[config.mk]
export PLATFORM = ihp-sg13g2
export DESIGN_NAME = ace_snoop_collector
export DESIGN_NICKNAME = d
export VERILOG_FILES = /design/src/rtl/ace_snoop_collector.sv
export SDC_FILE = /design/constraint.sdc
export NUM_CORES = 1
export LEC_CHECK = 0
export BUFFER_PORTS_ARGS = -buffer_cell sg13g2_buf_2
export CORE_ASPECT_RATIO = 2
export CORE_MARGIN = 22
export CORE_UTILIZATION = 48
export CTS_CLUSTER_SIZE = 5
export DETAILED_ROUTE_END_ITERATION = 16
export PLACE_DENSITY = 0.88
export SLEW_MARGIN = 10
export SYNTH_ARGS = -nofsm -noshare
export SYNTH_HDL_FRONTEND = slang
export SYNTH_SLANG_ARGS = --single-unit
[constraint.sdc]
create_clock -name clk_i -period 2.56 [get_ports clk_i]
set_input_delay 0.128 -clock clk_i [delete_from_list [all_inputs] [get_ports clk_i]]
set_output_delay 0.128 -clock clk_i [all_outputs]
set_load 0.02 [all_outputs]
[src/rtl/ace_snoop_collector.sv]
// ACE snoop collector: sends one AC request to a masked set of cached masters, merges their CR
// responses and forwards one cacheline of CD data from the lowest-index data source.
module ace_snoop_collector #(
    parameter int unsigned NoSnoopPorts   = 4,
    parameter int unsigned AddrWidth      = 64,
    parameter int unsigned DataWidth      = 64,
    parameter int unsigned CachelineBeats = 4
) (
    input  logic                              clk_i,
    input  logic                              rst_ni,
    // request from the CCU
    input  logic                              ac_valid_i,
    output logic                              ac_ready_o,
    input  logic [AddrWidth-1:0]              ac_addr_i,
    input  logic [3:0]                        ac_snoop_i,
    input  logic [2:0]                        ac_prot_i,
    input  logic [NoSnoopPorts-1:0]           ac_mask_i,
    // per-port snoop channels
    output logic [NoSnoopPorts-1:0]           ac_valid_o,
    input  logic [NoSnoopPorts-1:0]           ac_ready_i,
    output logic [AddrWidth-1:0]              ac_addr_o,
    output logic [3:0]                        ac_snoop_o,
    output logic [2:0]                        ac_prot_o,
    input  logic [NoSnoopPorts-1:0]           cr_valid_i,
    output logic [NoSnoopPorts-1:0]           cr_ready_o,
    input  logic [NoSnoopPorts*5-1:0]         cr_resp_i,
    input  logic [NoSnoopPorts-1:0]           cd_valid_i,
    output logic [NoSnoopPorts-1:0]           cd_ready_o,
    input  logic [NoSnoopPorts*DataWidth-1:0] cd_data_i,
    input  logic [NoSnoopPorts-1:0]           cd_last_i,
    // merged response and data to the CCU
    output logic                              cr_valid_o,
    input  logic                              cr_ready_i,
    output logic [4:0]                        cr_resp_o,
    output logic                              cd_valid_o,
    input  logic                              cd_ready_i,
    output logic [DataWidth-1:0]              cd_data_o,
    output logic                              cd_last_o,
    output logic                              busy_o,
    output logic                              proto_err_o
);

    localparam int unsigned CntWidth = (CachelineBeats > 1) ? $clog2(CachelineBeats) : 1;
    localparam int unsigned SelWidth = (NoSnoopPorts > 1) ? $clog2(NoSnoopPorts) : 1;
    localparam logic [CntWidth-1:0] LastBeat = CntWidth'(CachelineBeats - 1);

    typedef enum logic [1:0] {StIdle, StSnoop, StResp, StData} state_e;

    state_e                  state_q, state_d;
    logic [AddrWidth-1:0]    addr_q, addr_d;
    logic [3:0]              snoop_q, snoop_d;
    logic [2:0]              prot_q, prot_d;
    logic [NoSnoopPorts-1:0] ac_pend_q, ac_pend_d;
    logic [NoSnoopPorts-1:0] cr_pend_q, cr_pend_d;
    logic [NoSnoopPorts-1:0] dt_mask_q, dt_mask_d;
    logic [NoSnoopPorts-1:0] done_q, done_d;
    logic [4:0]              resp_q, resp_d;
    logic [SelWidth-1:0]     sel_q, sel_d;
    logic [CntWidth-1:0]     cnt_q [NoSnoopPorts];
    logic [CntWidth-1:0]     cnt_d [NoSnoopPorts];
    logic                    proto_err_q, proto_err_d;

    logic [NoSnoopPorts-1:0] cr_hs;
    logic [NoSnoopPorts-1:0] cd_hs;
    logic [SelWidth-1:0]     sel_lowest;
    logic                    sel_found;

    // Lowest-index port that announced a data transfer
    always_comb begin
        sel_lowest = '0;
        sel_found  = 1'b0;
        for (int i = 0; i < int'(NoSnoopPorts); i++) begin
            if (dt_mask_q[i] && !sel_found) begin
                sel_lowest = SelWidth'(i);
                sel_found  = 1'b1;
            end
        end
    end

    always_comb begin
        state_d     = state_q;
        addr_d      = addr_q;
        snoop_d     = snoop_q;
        prot_d      = prot_q;
        ac_pend_d   = ac_pend_q;
        cr_pend_d   = cr_pend_q;
        dt_mask_d   = dt_mask_q;
        done_d      = done_q;
        resp_d      = resp_q;
        sel_d       = sel_q;
        cnt_d       = cnt_q;
        proto_err_d = proto_err_q;

        ac_ready_o  = 1'b0;
        ac_valid_o  = '0;
        cr_ready_o  = '0;
        cd_ready_o  = '0;
        cr_valid_o  = 1'b0;
        cr_resp_o   = '0;
        cd_valid_o  = 1'b0;
        cd_data_o   = '0;
        cd_last_o   = 1'b0;
        cr_hs       = '0;
        cd_hs       = '0;

        unique case (state_q)
            StIdle: begin
                ac_ready_o = rst_ni;
                if (ac_valid_i && rst_ni) begin
                    addr_d    = ac_addr_i;
                    snoop_d   = ac_snoop_i;
                    prot_d    = ac_prot_i;
                    resp_d    = '0;
                    dt_mask_d = '0;
                    sel_d     = '0;
                    if (ac_mask_i != '0) begin
                        ac_pend_d = ac_mask_i;
                        cr_pend_d = ac_mask_i;
                        state_d   = StSnoop;
                    end else begin
                        state_d = StResp;
                    end
                end
            end

            StSnoop: begin
                ac_valid_o = ac_pend_q;
                ac_pend_d  = ac_pend_q & ~ac_ready_i;
                // A port's CR is only taken once its AC has been handshaked
                cr_ready_o = cr_pend_q & ~ac_pend_q;
                cr_hs      = cr_valid_i & cr_ready_o;
                cr_pend_d  = cr_pend_q & ~cr_hs;
                for (int i = 0; i < int'(NoSnoopPorts); i++) begin
                    if (cr_hs[i]) begin
                        resp_d = resp_d | cr_resp_i[i*5 +: 5];
                        if (cr_resp_i[i*5]) begin
                            dt_mask_d[i] = 1'b1;
                        end
                    end
                end
                if (ac_pend_q == '0 && cr_pend_q == '0) begin
                    sel_d   = sel_lowest;
                    state_d = StResp;
                end
            end

            StResp: begin
                cr_valid_o = 1'b1;
                cr_resp_o  = resp_q;
                if (cr_ready_i) begin
                    if (dt_mask_q != '0) begin
                        done_d = '0;
                        for (int i = 0; i < int'(NoSnoopPorts); i++) begin
                            cnt_d[i] = '0;
                        end
                        state_d = StData;
                    end else begin
                        state_d = StIdle;
                    end
                end
            end

            StData: begin
                cd_valid_o = cd_valid_i[sel_q] & ~done_q[sel_q];
                cd_data_o  = cd_data_i[int'(sel_q)*DataWidth +: DataWidth];
                cd_last_o  = (cnt_q[sel_q] == LastBeat) & ~done_q[sel_q];
                for (int i = 0; i < int'(NoSnoopPorts); i++) begin
                    if (dt_mask_q[i] && !done_q[i]) begin
                        // Non-selected data sources are drained unconditionally
                        cd_ready_o[i] = (SelWidth'(i) == sel_q) ? cd_ready_i : 1'b1;
                    end
                end
                cd_hs = cd_valid_i & cd_ready_o;
                for (int i = 0; i < int'(NoSnoopPorts); i++) begin
                    if (cd_hs[i]) begin
                        if (cd_last_i[i] != (cnt_q[i] == LastBeat)) begin
                            proto_err_d = 1'b1;
                        end
                        if (cnt_q[i] == LastBeat) begin
                            cnt_d[i]  = '0;
                            done_d[i] = 1'b1;
                        end else begin
                            cnt_d[i] = cnt_q[i] + 1'b1;
                        end
                    end
                end
                if ((done_d & dt_mask_q) == dt_mask_q) begin
                    state_d = StIdle;
                end
            end

            default: state_d = StIdle;
        endcase
    end

    always_ff @(posedge clk_i or negedge rst_ni) begin
        if (!rst_ni) begin
            state_q     <= StIdle;
            addr_q      <= '0;
            snoop_q     <= '0;
            prot_q      <= '0;
            ac_pend_q   <= '0;
            cr_pend_q   <= '0;
            dt_mask_q   <= '0;
            done_q      <= '0;
            resp_q      <= '0;
            sel_q       <= '0;
            proto_err_q <= 1'b0;
            for (int i = 0; i < int'(NoSnoopPorts); i++) begin
                cnt_q[i] <= '0;
            end
        end else begin
            state_q     <= state_d;
            addr_q      <= addr_d;
            snoop_q     <= snoop_d;
            prot_q      <= prot_d;
            ac_pend_q   <= ac_pend_d;
            cr_pend_q   <= cr_pend_d;
            dt_mask_q   <= dt_mask_d;
            done_q      <= done_d;
            resp_q      <= resp_d;
            sel_q       <= sel_d;
            proto_err_q <= proto_err_d;
            for (int i = 0; i < int'(NoSnoopPorts); i++) begin
                cnt_q[i] <= cnt_d[i];
            end
        end
    end

    assign ac_addr_o   = addr_q;
    assign ac_snoop_o  = snoop_q;
    assign ac_prot_o   = prot_q;
    assign busy_o      = (state_q != StIdle);
    assign proto_err_o = proto_err_q;

endmodule

==> metrics.md, run 1 <==
| Metric | Value |
|---|---|
| Status | `complete, no violations` |
| Syn_nets | `949` |
| Yosys top cell by area | `dfrbpq_1` |
| Gate Count Post-Synth | `577` |
| Initial antenna violation count | `0` |
| Worst hold start | `ac_mask_i[1]` |
| Final Non-Filler Cells | `1154` |
| First-pass GRT wire length | `63400 um` |
| Largest cells by area after synthesis | `dfrbpq_1 (42%), mux4_1 (21%), mux2_1 (11%)` |
| Reg2Reg Depth | `7` |
| Placer congestion estimate | `0.719` |
| Worst EP required | `2.43 ns` |
| Yosys reg bits | `105` |
| WHS Path Cells | `3` |
| Crit path buf inv count | `6` |
| Reg-to-reg endpoint | `proto_err_o` |
| Yosys top cell area share | `41.6%` |
| Antenna diodes | `0` |
| Vias in the first global route | `7009` |
| WL per Instance | `41.5 um` |
| Endpoints failing setup | `0` |
| Postcts setup bufs | `0` |
| Sink Count | `105` |
| Pin count of the biggest net entering global routing | `9` |
| Cell family with most CP delay | `buffers and inverters` |
| IO buf count | `529` |
| Total Routing Usage GR | `14.3%` |
| Tap Cells | `0` |
| Largest stage delay, worst path | `0.21 ns` |
| Ratio of cells with drive above 1 in the final layout | `49.3%` |
| DRT iter0 DRCs | `531` |
| H-tree depth | `4` |
| Die Ht | `271 um` |
| Ports | `530` |
| Total grt overflow | `0` |
| # hold bufs at CTS | `0` |
| Fin crit period | `1.87 ns` |
| Syn_area_per_cell | `21.4 um2` |
| First drt pass iteration count | `4` |
| Avg Vias per Cell | `6.18` |
| Unique masters post-synth | `35` |
| Fillers | `1121` |
| Number of max-cap violations | `0` |
| Clk Tree Root Cell | `buf_8` |
| Metal2 Wirelength | `19000 um` |
| Worst-Margin Slew | `0.428 ns` |
| Worst-skew pair later-pin latency | `0.29 ns` |
| Top cell by count, worst path | `buf_1` |
| Synthesis Warnings | `1` |
| Leak Pwr | `626 nW` |
| Row Count | `59` |
| Worst Clk Skew | `0.00509 ns` |
| Synth Cell Area | `12400 um2` |
| Setup tns final | `0 ns` |
| Hold Vio Cnt, Final | `0` |
| CTS max path bufs | `3` |
| Worst rel slew slack | `82.9%` |
| Reg-to-reg startpoint | `sel_q[0]` |
| Initial Util | `48.9%` |
| Core region area | `25300 um2` |
| Die width | `157 um` |
| TritonCTS buffer count | `25` |
| Reg-to-reg slack, setup | `1.06 ns` |
| FMAX | `536 MHz` |
| Peak supply drop | `0.00574 V` |
| Antenna viol nets, final | `0` |
| Area growth syn-to-layout | `43.4%` |
| CP max FO | `8` |
| Worst Path Class, Setup | `register to output port` |
| Critical Path End Type | `output port` |
| Pins over their fanout limit | `0` |
| Placed cells | `1122` |
| CP max-delay cell | `buf_1` |
| Resize count post-CTS | `0` |
| Drt drc | `0` |
| Post-layout util | `70.2%` |
| Nets@finish | `1521` |
| Drt total wl | `47900 um` |
| Unrepaired setup endpoints after global routing | `no` |
| Vias post-DR | `7133` |
| Period utilization | `72.9%` |
| CP cell instances | `buf_1 -> and2_1 -> buf_1 -> buf_1 -> buf_1 -> buf_1 -> and2_1 -> buf_2` |
| Destination of the worst hold path | `ac_pend_q[1]` |
| CTS clk-pin slew, worst paths | `0.03 ns` |
| Crit path DAT | `1.74 ns` |
| Slew Limit Fails | `0` |
| Worst min path class | `input pin to register` |
| Final Total Pwr | `0.00725 W` |
| DP Wirelength | `43200 um` |
| Pwr Density | `409 nW/um2` |
| CTS tree | `built` |
| Die area | `42700 um2` |
| Metal4 WL | `3430 um` |
| Sequential area share after synthesis | `41.6%` |
| Metal3 routed WL | `25200 um` |
| CP startpoint kind | `register` |
## report_power, final
| part | internal, W | switching, W |
|---|---|---|
| Combinational | 0.00115 | 0.00125 |
| Clock | 0.000947 | 0.000473 |
| Sequential | 0.00315 | 0.000276 |
## state kept, by name (all words and copies together) (netlist names)
| signal | count |
|---|---|
| ac_addr_o | 64 |
| cnt_q | 8 |
| resp_q | 5 |
| ac_pend_q | 4 |
| ac_snoop_o | 4 |
| cr_pend_q | 4 |
| done_q | 4 |
| dt_mask_q | 4 |
| ac_prot_o | 3 |
| sel_q | 2 |
| state_q | 2 |
| proto_err_o | 1 |
## metrics by stage
step                      setup slack (ns)  cell area (um2)  hold WS, ns
after floorplan                       1.50            12400        0.225
after global placement                1.09            16900        0.274
after detailed placement              1.01            16900        0.278
after CTS                            0.699            17700       0.0129
after global routing                 0.556            17700      0.00898
final                                0.693            17700       0.0277
## metal layers
layer	track usage [%]	part of all wire, %
Metal5	0.289	0.59
Metal4	2.38	7.2
Metal3	25.0	53
Metal2	30.4	40
## synthesized netlist by cell type (all sizes together)
master  instances
a21o            4
a21oi          22
a221oi          4
a22oi           8
and2           81
and3            5
buf            55
dfrbpq        105
inv            13
mux2           74
mux4           67
nand2          28
nand2b          3
nand3          12
nand3b          5
nand4           2
nor2           24
nor2b          11
nor3           11
nor4            6
o21ai          28
or2             4
or4             1
xnor2           2
xor2            2
## final cells by class
| type | instances | area (um2) | area share [%] |
|---|---|---|---|
| inverters | 13 | 72.6 | 0.409 |
| multi-input cells | 404 | 6370 | 35.9 |
| clock inverters | 7 | 38.1 | 0.215 |
| clock buffers | 25 | 764 | 4.31 |
| flip-flops and latches | 105 | 5140 | 29.0 |
| repair buffers | 600 | 5340 | 30.1 |
## how the worst max path moves through the flow
stage	startpoint	endpoint	depth (start not counted)
2_1_floorplan	state_q[0]	ac_addr_o[0]	7
3_3_place_gp	sel_q[0]	cd_data_o[26]	6
3_5_place_dp	state_q[1]	cd_data_o[61]	8
4_1_cts	state_q[1]	cd_data_o[61]	8
5_1_grt	state_q[1]	cd_data_o[24]	8
6_report	state_q[1]	cd_data_o[61]	8
## placed cells by master (no fill, tap or decap), drive strengths merged
| cell | instances |
|---|---|
| buf | 625 |
| a221oi | 4 |
| nor4 | 6 |
| mux2 | 74 |
| or2 | 4 |
| inv | 20 |
| dfrbpq | 105 |
| and3 | 5 |
| nand2 | 28 |
| nand2b | 3 |
| xnor2 | 2 |
| nand3 | 12 |
| o21ai | 28 |
| nor2b | 11 |
| a21oi | 22 |
| nor2 | 24 |
| nand3b | 5 |
| a21o | 4 |
| mux4 | 67 |
| xor2 | 2 |
| nor3 | 11 |
| and2 | 81 |
| nand4 | 2 |
| or4 | 1 |
| a22oi | 8 |
## worst min-delay path, stage by stage
cell	delay (ns)
buf_2	0.06
nand2_1	0.04
nand2_1	0.04
## kinds of logic (layout without fill, tap and decap cells)
kind of cell / Yosys count / in the layout / share of synthesized area [%]
flip-flops: 105 / 105 / 41.6
AO/OA/AOI/OAI: 66 / 66 / 5.25
multiplexers: 141 / 141 / 31.5
buffers and inverters: 68 / 645 / 6.87
AND/OR/NAND/NOR: 193 / 193 / 14.3
XOR/XNOR: 4 / 4 / 0.470
No activity file was read; power rests on OpenSTA's default activity.
==> run 2: changes to the inputs <==
Settings changed: CORE_UTILIZATION 48 to 40, PLACE_DENSITY 0.88 to 0.78.
Clock period 2.56 ns to 1.54 ns, I/O delays scaled along.
==> run 2 against run 1 <==
  * Clock skew hardly changed
  * Global-route usage is 1.3 points lower
  * Sequential power is 68% higher
  * Routed wire length is 4.0% higher
  * Register-to-register slack worse by 0.96 ns
  * Design area is 8.2% higher
  * Non-clock buffer count is 95 higher
  * Largest cell class is now non-clock buffers
  * Largest power group unchanged
==> metrics.md, run 2 (synthesized netlist as in run 1, its figures left out) <==
| Metric | Value |
|---|---|
| Sink Count | `105` |
| Hold Vio Cnt, Final | `0` |
| Vias post-DR | `7285` |
| IO buf count | `529` |
| Footprint of the multi-input gates | `6370 um2` |
| Total grt overflow | `0` |
| Fillers | `1412` |
| Crit path buf inv count | `3` |
| Peak supply drop | `0.0121 V` |
| Initial Util | `40.6%` |
| Critical Path End Type | `output port` |
| Antenna diodes | `0` |
| Placed cells | `1142` |
| Pins over their fanout limit | `0` |
| Area growth syn-to-layout | `55.1%` |
| Pwr Density | `649 nW/um2` |
| Worst Clk Skew | `0.00463 ns` |
| H-tree depth | `4` |
| Crit path DAT | `1.37 ns` |
| Worst rel slew slack | `87.4%` |
| Die width | `168 um` |
| Initial antenna violation count | `0` |
| Final Non-Filler Cells | `1249` |
| Most common cell after layout, fill and taps aside | `buf_2` |
| Row Count | `65` |
| Die Ht | `293 um` |
| Worst-Margin Slew | `0.316 ns` |
| Worst min path class | `input pin to register` |
| CTS max path bufs | `3` |
| DP Wirelength | `40600 um` |
| Largest stage delay, worst path | `0.30 ns` |
| CP startpoint kind | `register` |
| FF/Latch Area | `5150 um2` |
| CTS clk-pin slew, worst paths | `0.03 ns` |
| Ports | `530` |
| Drt total wl | `49800 um` |
| Core region area | `30400 um2` |
| Nets@finish | `1616` |
| Pin count of the biggest net entering global routing | `9` |
| First drt pass iteration count | `4` |
| CP max FO | `7` |
| Antenna viol nets, final | `0` |
| Cell family with most CP delay | `buffers and inverters` |
| First-pass GRT wire length | `67900 um` |
| WL per Instance | `39.9 um` |
| CTS tree | `built` |
| Clk Tree Root Cell | `buf_8` |
| Reg2Reg Depth | `7` |
| Worst Path Class, Setup | `register to output port` |
| Tap Cells | `0` |
| DRT iter0 DRCs | `455` |
| Max reg flops | `64` |
| Status | `complete, no violations` |
| Drt drc | `0` |
| Worst EP required | `1.46 ns` |
| CP cell instances | `buf_2 -> buf_1 -> mux4_1 -> and2_1 -> buf_2` |
| Number of max-cap violations | `0` |
| Post-layout util | `63.0%` |
| Die area | `49200 um2` |
| Ratio of cells with drive above 1 in the final layout | `47.7%` |
| TritonCTS buffer count | `25` |
| FMAX | `692 MHz` |
| Vias in the first global route | `7337` |
| CP max-delay cell | `mux4_1` |
| Placer congestion estimate | `0.726` |
| Period utilization | `93.8%` |
| Total Routing Usage GR | `13.0%` |
| Fin crit period | `1.44 ns` |
| Top cell by count, worst path | `buf_2` |
| Worst-skew pair later-pin latency | `0.29 ns` |
| Leak Pwr | `893 nW` |
| WP depth | `5` |
| Setup tns final | `0 ns` |
| WHS Path Cells | `4` |
| Endpoints failing setup | `0` |
| Most frequent cells in the layout | `buf_2 (554), dfrbpq_1 (104), and2_1 (79)` |
| Unrepaired setup endpoints after global routing | `no` |
| Avg Vias per Cell | `5.83` |
| Slew Limit Fails | `0` |
==> run 2: tightest hold or removal path, cell delays in order <==
cell and delay [ns]:
buf_2 0.05, nor2_1 0.03, o21ai_1 0.08, nand2_1 0.05
==> run 2: layout make-up <==
class	instances	share of cell area [%]
inverters	13	0.379
repair buffers	695	35.4
clock inverters	7	0.199
flip-flops and latches	105	26.8
multi-input cells	404	33.2
clock buffers	25	3.98
==> run 2: per-stage QoR <==
step / hold WS (ns) / cell area [um2] / setup WS (ns) / power [W]
2_1_floorplan: 0.174 / 12400 / 0.480 / 0.00805
3_3_place_gp: 0.263 / 17100 / 0.292 / 0.00961
3_5_place_dp: 0.263 / 17100 / 0.149 / 0.00972
4_1_cts: 0.0245 / 19100 / 0.0234 / 0.0122
5_1_grt: 0.0306 / 19200 / 0.00586 / 0.0129
6_report: 0.0370 / 19200 / 0.0955 / 0.0124
==> run 2: final timing paths <==
check	slack (ns)	startpoint	end
setup / recovery	0.1	sel_q[0]	cd_data_o[22]
hold / removal	0.04	ac_ready_i[2]	ac_pend_q[2]
setup reg to reg	0.1	state_q[1]	ac_addr_o[16]
hold reg to reg	0.30	resp_q[0]	resp_q[0]
max in group asynchronous	0.71	rst_ni	ac_addr_o[46]
min in group asynchronous	0.19	rst_ni	ac_addr_o[31]
==> run 2: metal layers <==
layer	part of all wire, %	global-route usage (%)	up-vias	wire length (um)
Metal1	-	-	3598	-
Metal2	46	30.6	3421	23000
Metal3	49	21.7	266	24600
Metal4	4.4	0.810	0	2200
Metal5	0	0	-	0
==> run 2: what timing repair did <==
| action | 4_1_cts | 5_1_grt |
|---|---|---|
| gates cloned | 0 | 0 |
| hold buffers | 75 | 0 |
| gates resized for setup | 2 | 16 |
| endpoints found under the setup margin | 11 | 60 |
| pin swaps | 0 | 1 |
| endpoints found under the hold margin | 79 | 0 |
| setup buffers | 0 | 0 |
==> run 2: power by group <==
group          switching, W  total, W  internal, W
Sequential         0.000530   0.00577      0.00524
Combinational       0.00218   0.00425      0.00206
Clock              0.000849   0.00243      0.00158
Total               0.00356    0.0124      0.00888
==> run 3: changes to the inputs <==
Settings changed: ABC_AREA from default to 1, CTS_CLUSTER_DIAMETER from default to 40.
==> run 3 against run 2 <==
  * Via count rose by 24%
  * Hold slack got worse by 0.029 ns
  * Clock skew grew 0.0012 ns
  * Count of clock-buffer cells in the layout unchanged
  * Sequential power rose by 6.4%
  * Largest cell class unchanged
  * Largest power group is now combinational cells
  * Sequential share of layout area decreased by 0.33 points
  * Highest routed layer is now Metal5
  * Cell count is 21% higher
==> metrics.md, run 3 <==
| Metric | Value |
|---|---|
| Top cell by count, worst path | `buf_8` |
| Destination of the worst hold path | `ac_pend_q[3]` |
| Unrepaired setup endpoints after global routing | `no` |
| Ports | `530` |
| Placer congestion estimate | `0.695` |
| Avg Vias per Cell | `5.99` |
| Worst-Margin Slew | `0.281 ns` |
| Mux contribution to synthesized area | `10.6%` |
| Nets@finish | `1876` |
| Setup WS post-layout | `0.104 ns` |
| WL per Instance | `34.6 um` |
| DP Wirelength | `40600 um` |
| Leak Pwr | `858 nW` |
| Largest stage delay, worst path | `0.23 ns` |
| Slew Limit Fails | `0` |
| Worst rel slew slack | `88.8%` |
| Reg-to-reg slack, setup | `0.14 ns` |
| DRT iter0 DRCs | `781` |
| CTS clk-pin slew, worst paths | `0.03 ns` |
| Syn_nets | `1178` |
| Tap Cells | `0` |
| Ys flop type | `dfrbpq_1` |
| Crit path buf inv count | `5` |
| Die Ht | `290 um` |
| Antenna viol nets, final | `0` |
| Yosys reg bits | `105` |
| Total Routing Usage GR | `13.9%` |
| Pwr Density | `763 nW/um2` |
| Period utilization | `93.2%` |
| Worst Clk Skew | `0.00586 ns` |
| Hold Vio Cnt, Final | `0` |
| Total grt overflow | `0` |
| Initial Util | `40.2%` |
| Worst-skew pair later-pin latency | `0.29 ns` |
| Sink Count | `105` |
| Worst min path class | `input pin to register` |
| Pins over their fanout limit | `0` |
| Most frequent cells in the layout | `buf_2 (554), inv_1 (108), dfrbpq_1 (102)` |
| Reg2Reg Depth | `6` |
| CTS max path bufs | `3` |
| Critical Path End Type | `output port` |
| IO buf count | `529` |
| Fin crit period | `1.44 ns` |
| Antenna diodes | `0` |
| Peak supply drop | `0.00707 V` |
| Worst EP required | `1.46 ns` |
| Ratio of cells with drive above 1 in the final layout | `41.1%` |
| CP cell instances | `inv_4 -> nor2_2 -> buf_8 -> buf_8 -> buf_1 -> a221oi_1 -> nor2_1 -> buf_2` |
| Row Count | `65` |
| Crit path DAT | `1.36 ns` |
| Synthesis Warnings | `1` |
| XOR/XNOR share of the synthesized area | `0.478%` |
| First drt pass iteration count | `5` |
| Worst Path Class, Setup | `register to output port` |
| Simple-gate share of the synthesized area | `13.1%` |
| CP max-delay cell | `dfrbpq_2` |
| Worst hold start | `ac_ready_i[3]` |
| CTS tree | `built` |
| Largest family of logic cells by synthesized area | `compound AO/OA/AOI/OAI gates` |
| Gate Count Post-Synth | `806` |
| Cell family with most CP delay | `buffers and inverters` |
| CP max FO | `8` |
| Vias in the first global route | `8550` |
| H-tree depth | `4` |
| Vias post-DR | `9038` |
| FMAX | `696 MHz` |
| Reg-to-reg endpoint | `ac_addr_o[24]` |
| Setup tns final | `0 ns` |
| Yosys top cell area share | `42.4%` |
| CP startpoint kind | `register` |
| Die width | `167 um` |
| Drt total wl | `52200 um` |
| Worst slack at placement | `0.179 ns` |
| Clk Tree Root Cell | `buf_8` |
| First-pass GRT wire length | `73000 um` |
| Most common cell in the synthesized netlist | `dfrbpq_1` |
| Pin count of the biggest net entering global routing | `9` |
| Complex-gate fraction of the synthesized area | `22.6%` |
| Most common cell after layout, fill and taps aside | `buf_2` |
| Initial antenna violation count | `0` |
| Drt drc | `0` |
| Die area | `48600 um2` |
| WHS Path Cells | `3` |
| Largest cells by area after synthesis | `dfrbpq_1 (42%), mux2_1 (11%), a221oi_1 (7.7%)` |
| Synth Cell Area | `12100 um2` |
| Unique masters post-synth | `31` |
| Sequential area share after synthesis | `42.4%` |
| Number of max-cap violations | `0` |
| Core region area | `30200 um2` |
| Syn_area_per_cell | `15.1 um2` |
| Area growth syn-to-layout | `60.0%` |
| TritonCTS buffer count | `25` |
| Reg-to-reg startpoint | `state_q[0]` |
| Top cells by count, synth | `dfrbpq_1 (105), inv_1 (102), a21oi_1 (95)` |
| Yosys top cell by area | `dfrbpq_1` |
| Endpoints failing setup | `0` |
| Status | `complete, no violations` |
| Max reg flops | `64` |
| Worst Setup SP | `sel_q[1]` |
[run 3: cell count changes after synthesis, sizes merged, moves of 58 or more]
cell    previous run  this run
a21oi             22        97
mux4              67         0
inv               13       113
a221oi             4        64
and2              81         1
o21ai             28        86
nor2              24        94
[run 3: timing repair]
| action | in CTS | in global routing |
|---|---|---|
| setup buffers | 1 | 3 |
| endpoints found under the setup margin | 33 | 41 |
| resized for setup | 5 | 10 |
| endpoints found under the hold margin | 76 | 0 |
| hold buffers | 75 | 0 |
| pin swaps | 1 | 0 |
[run 3: worst reg2reg max path, stage by stage, from the launching register on]
cell	delay, ns
dfrbpq_1	0.22
nor2_1	0.15
inv_2	0.09
nor2_1	0.16
buf_2	0.20
buf_1	0.24
mux2_1	0.22
[run 3: cell type report]
| cell class | instances | area, um2 |
|---|---|---|
| fillers | 1439 | 10800 |
| inverters | 113 | 662 |
| clock buffers | 25 | 764 |
| flip-flops and latches | 105 | 5150 |
| multi-input cells | 531 | 5690 |
| clock inverters | 7 | 38.1 |
| repair buffers | 728 | 7120 |
[run 3: worst max-delay path by stage]
stage,end,slack (ns),cells after the start
after floorplan,ac_addr_o[0],0.53,6
after global placement,ac_addr_o[7],0.24,6
after CTS,cd_data_o[49],0.03,8
final,cd_data_o[49],0.10,8
after global routing,cd_data_o[62],0.008,8
after detailed placement,ac_addr_o[2],0.18,6
[run 3: cell families (layout without fill, tap and decap cells)]
family,count (synthesis),after routing
AOI/OAI and AO/OA,260,260
and+or+nand+nor,196,196
buffers and inverters,170,873
DFF,105,105
muxes,71,71
xor gates and xnor gates,4,4
[run 3: stage by stage]
stage	instances	instance area (um2)	utilization (%)	hold WS, ns	power [W]
floorplan	806	12100	-	0.174	0.00945
global placement	1398	17300	57.4	0.266	0.0117
detailed placement	1398	17300	57.4	0.266	0.0119
CTS	1506	19400	64.2	0.000915	0.0144
global route	1509	19400	64.4	0.0109	0.0155
finish	1509	19400	64.4	0.00756	0.0148
[run 3: metal layers]
layer / share of wire [%] / vias up / wire length (um) / GRT usage, %
Metal5: 0.0096 / - / 5 / 0
Metal3: 51 / 426 / 26500 / 23.8
Metal4: 5.4 / 2 / 2810 / 0.954
Metal1: - / 4293 / - / -
Metal2: 44 / 4317 / 22900 / 31.7
[run 3: report_power, final]
| part | total (W) | internal [W] | switching (W) |
|---|---|---|---|
| Sequential | 0.00614 | 0.00552 | 0.000625 |
| Clock | 0.00247 | 0.00158 | 0.000891 |
| Combinational | 0.00621 | 0.00260 | 0.00362 |
| Total | 0.0148 | 0.00969 | 0.00513 |
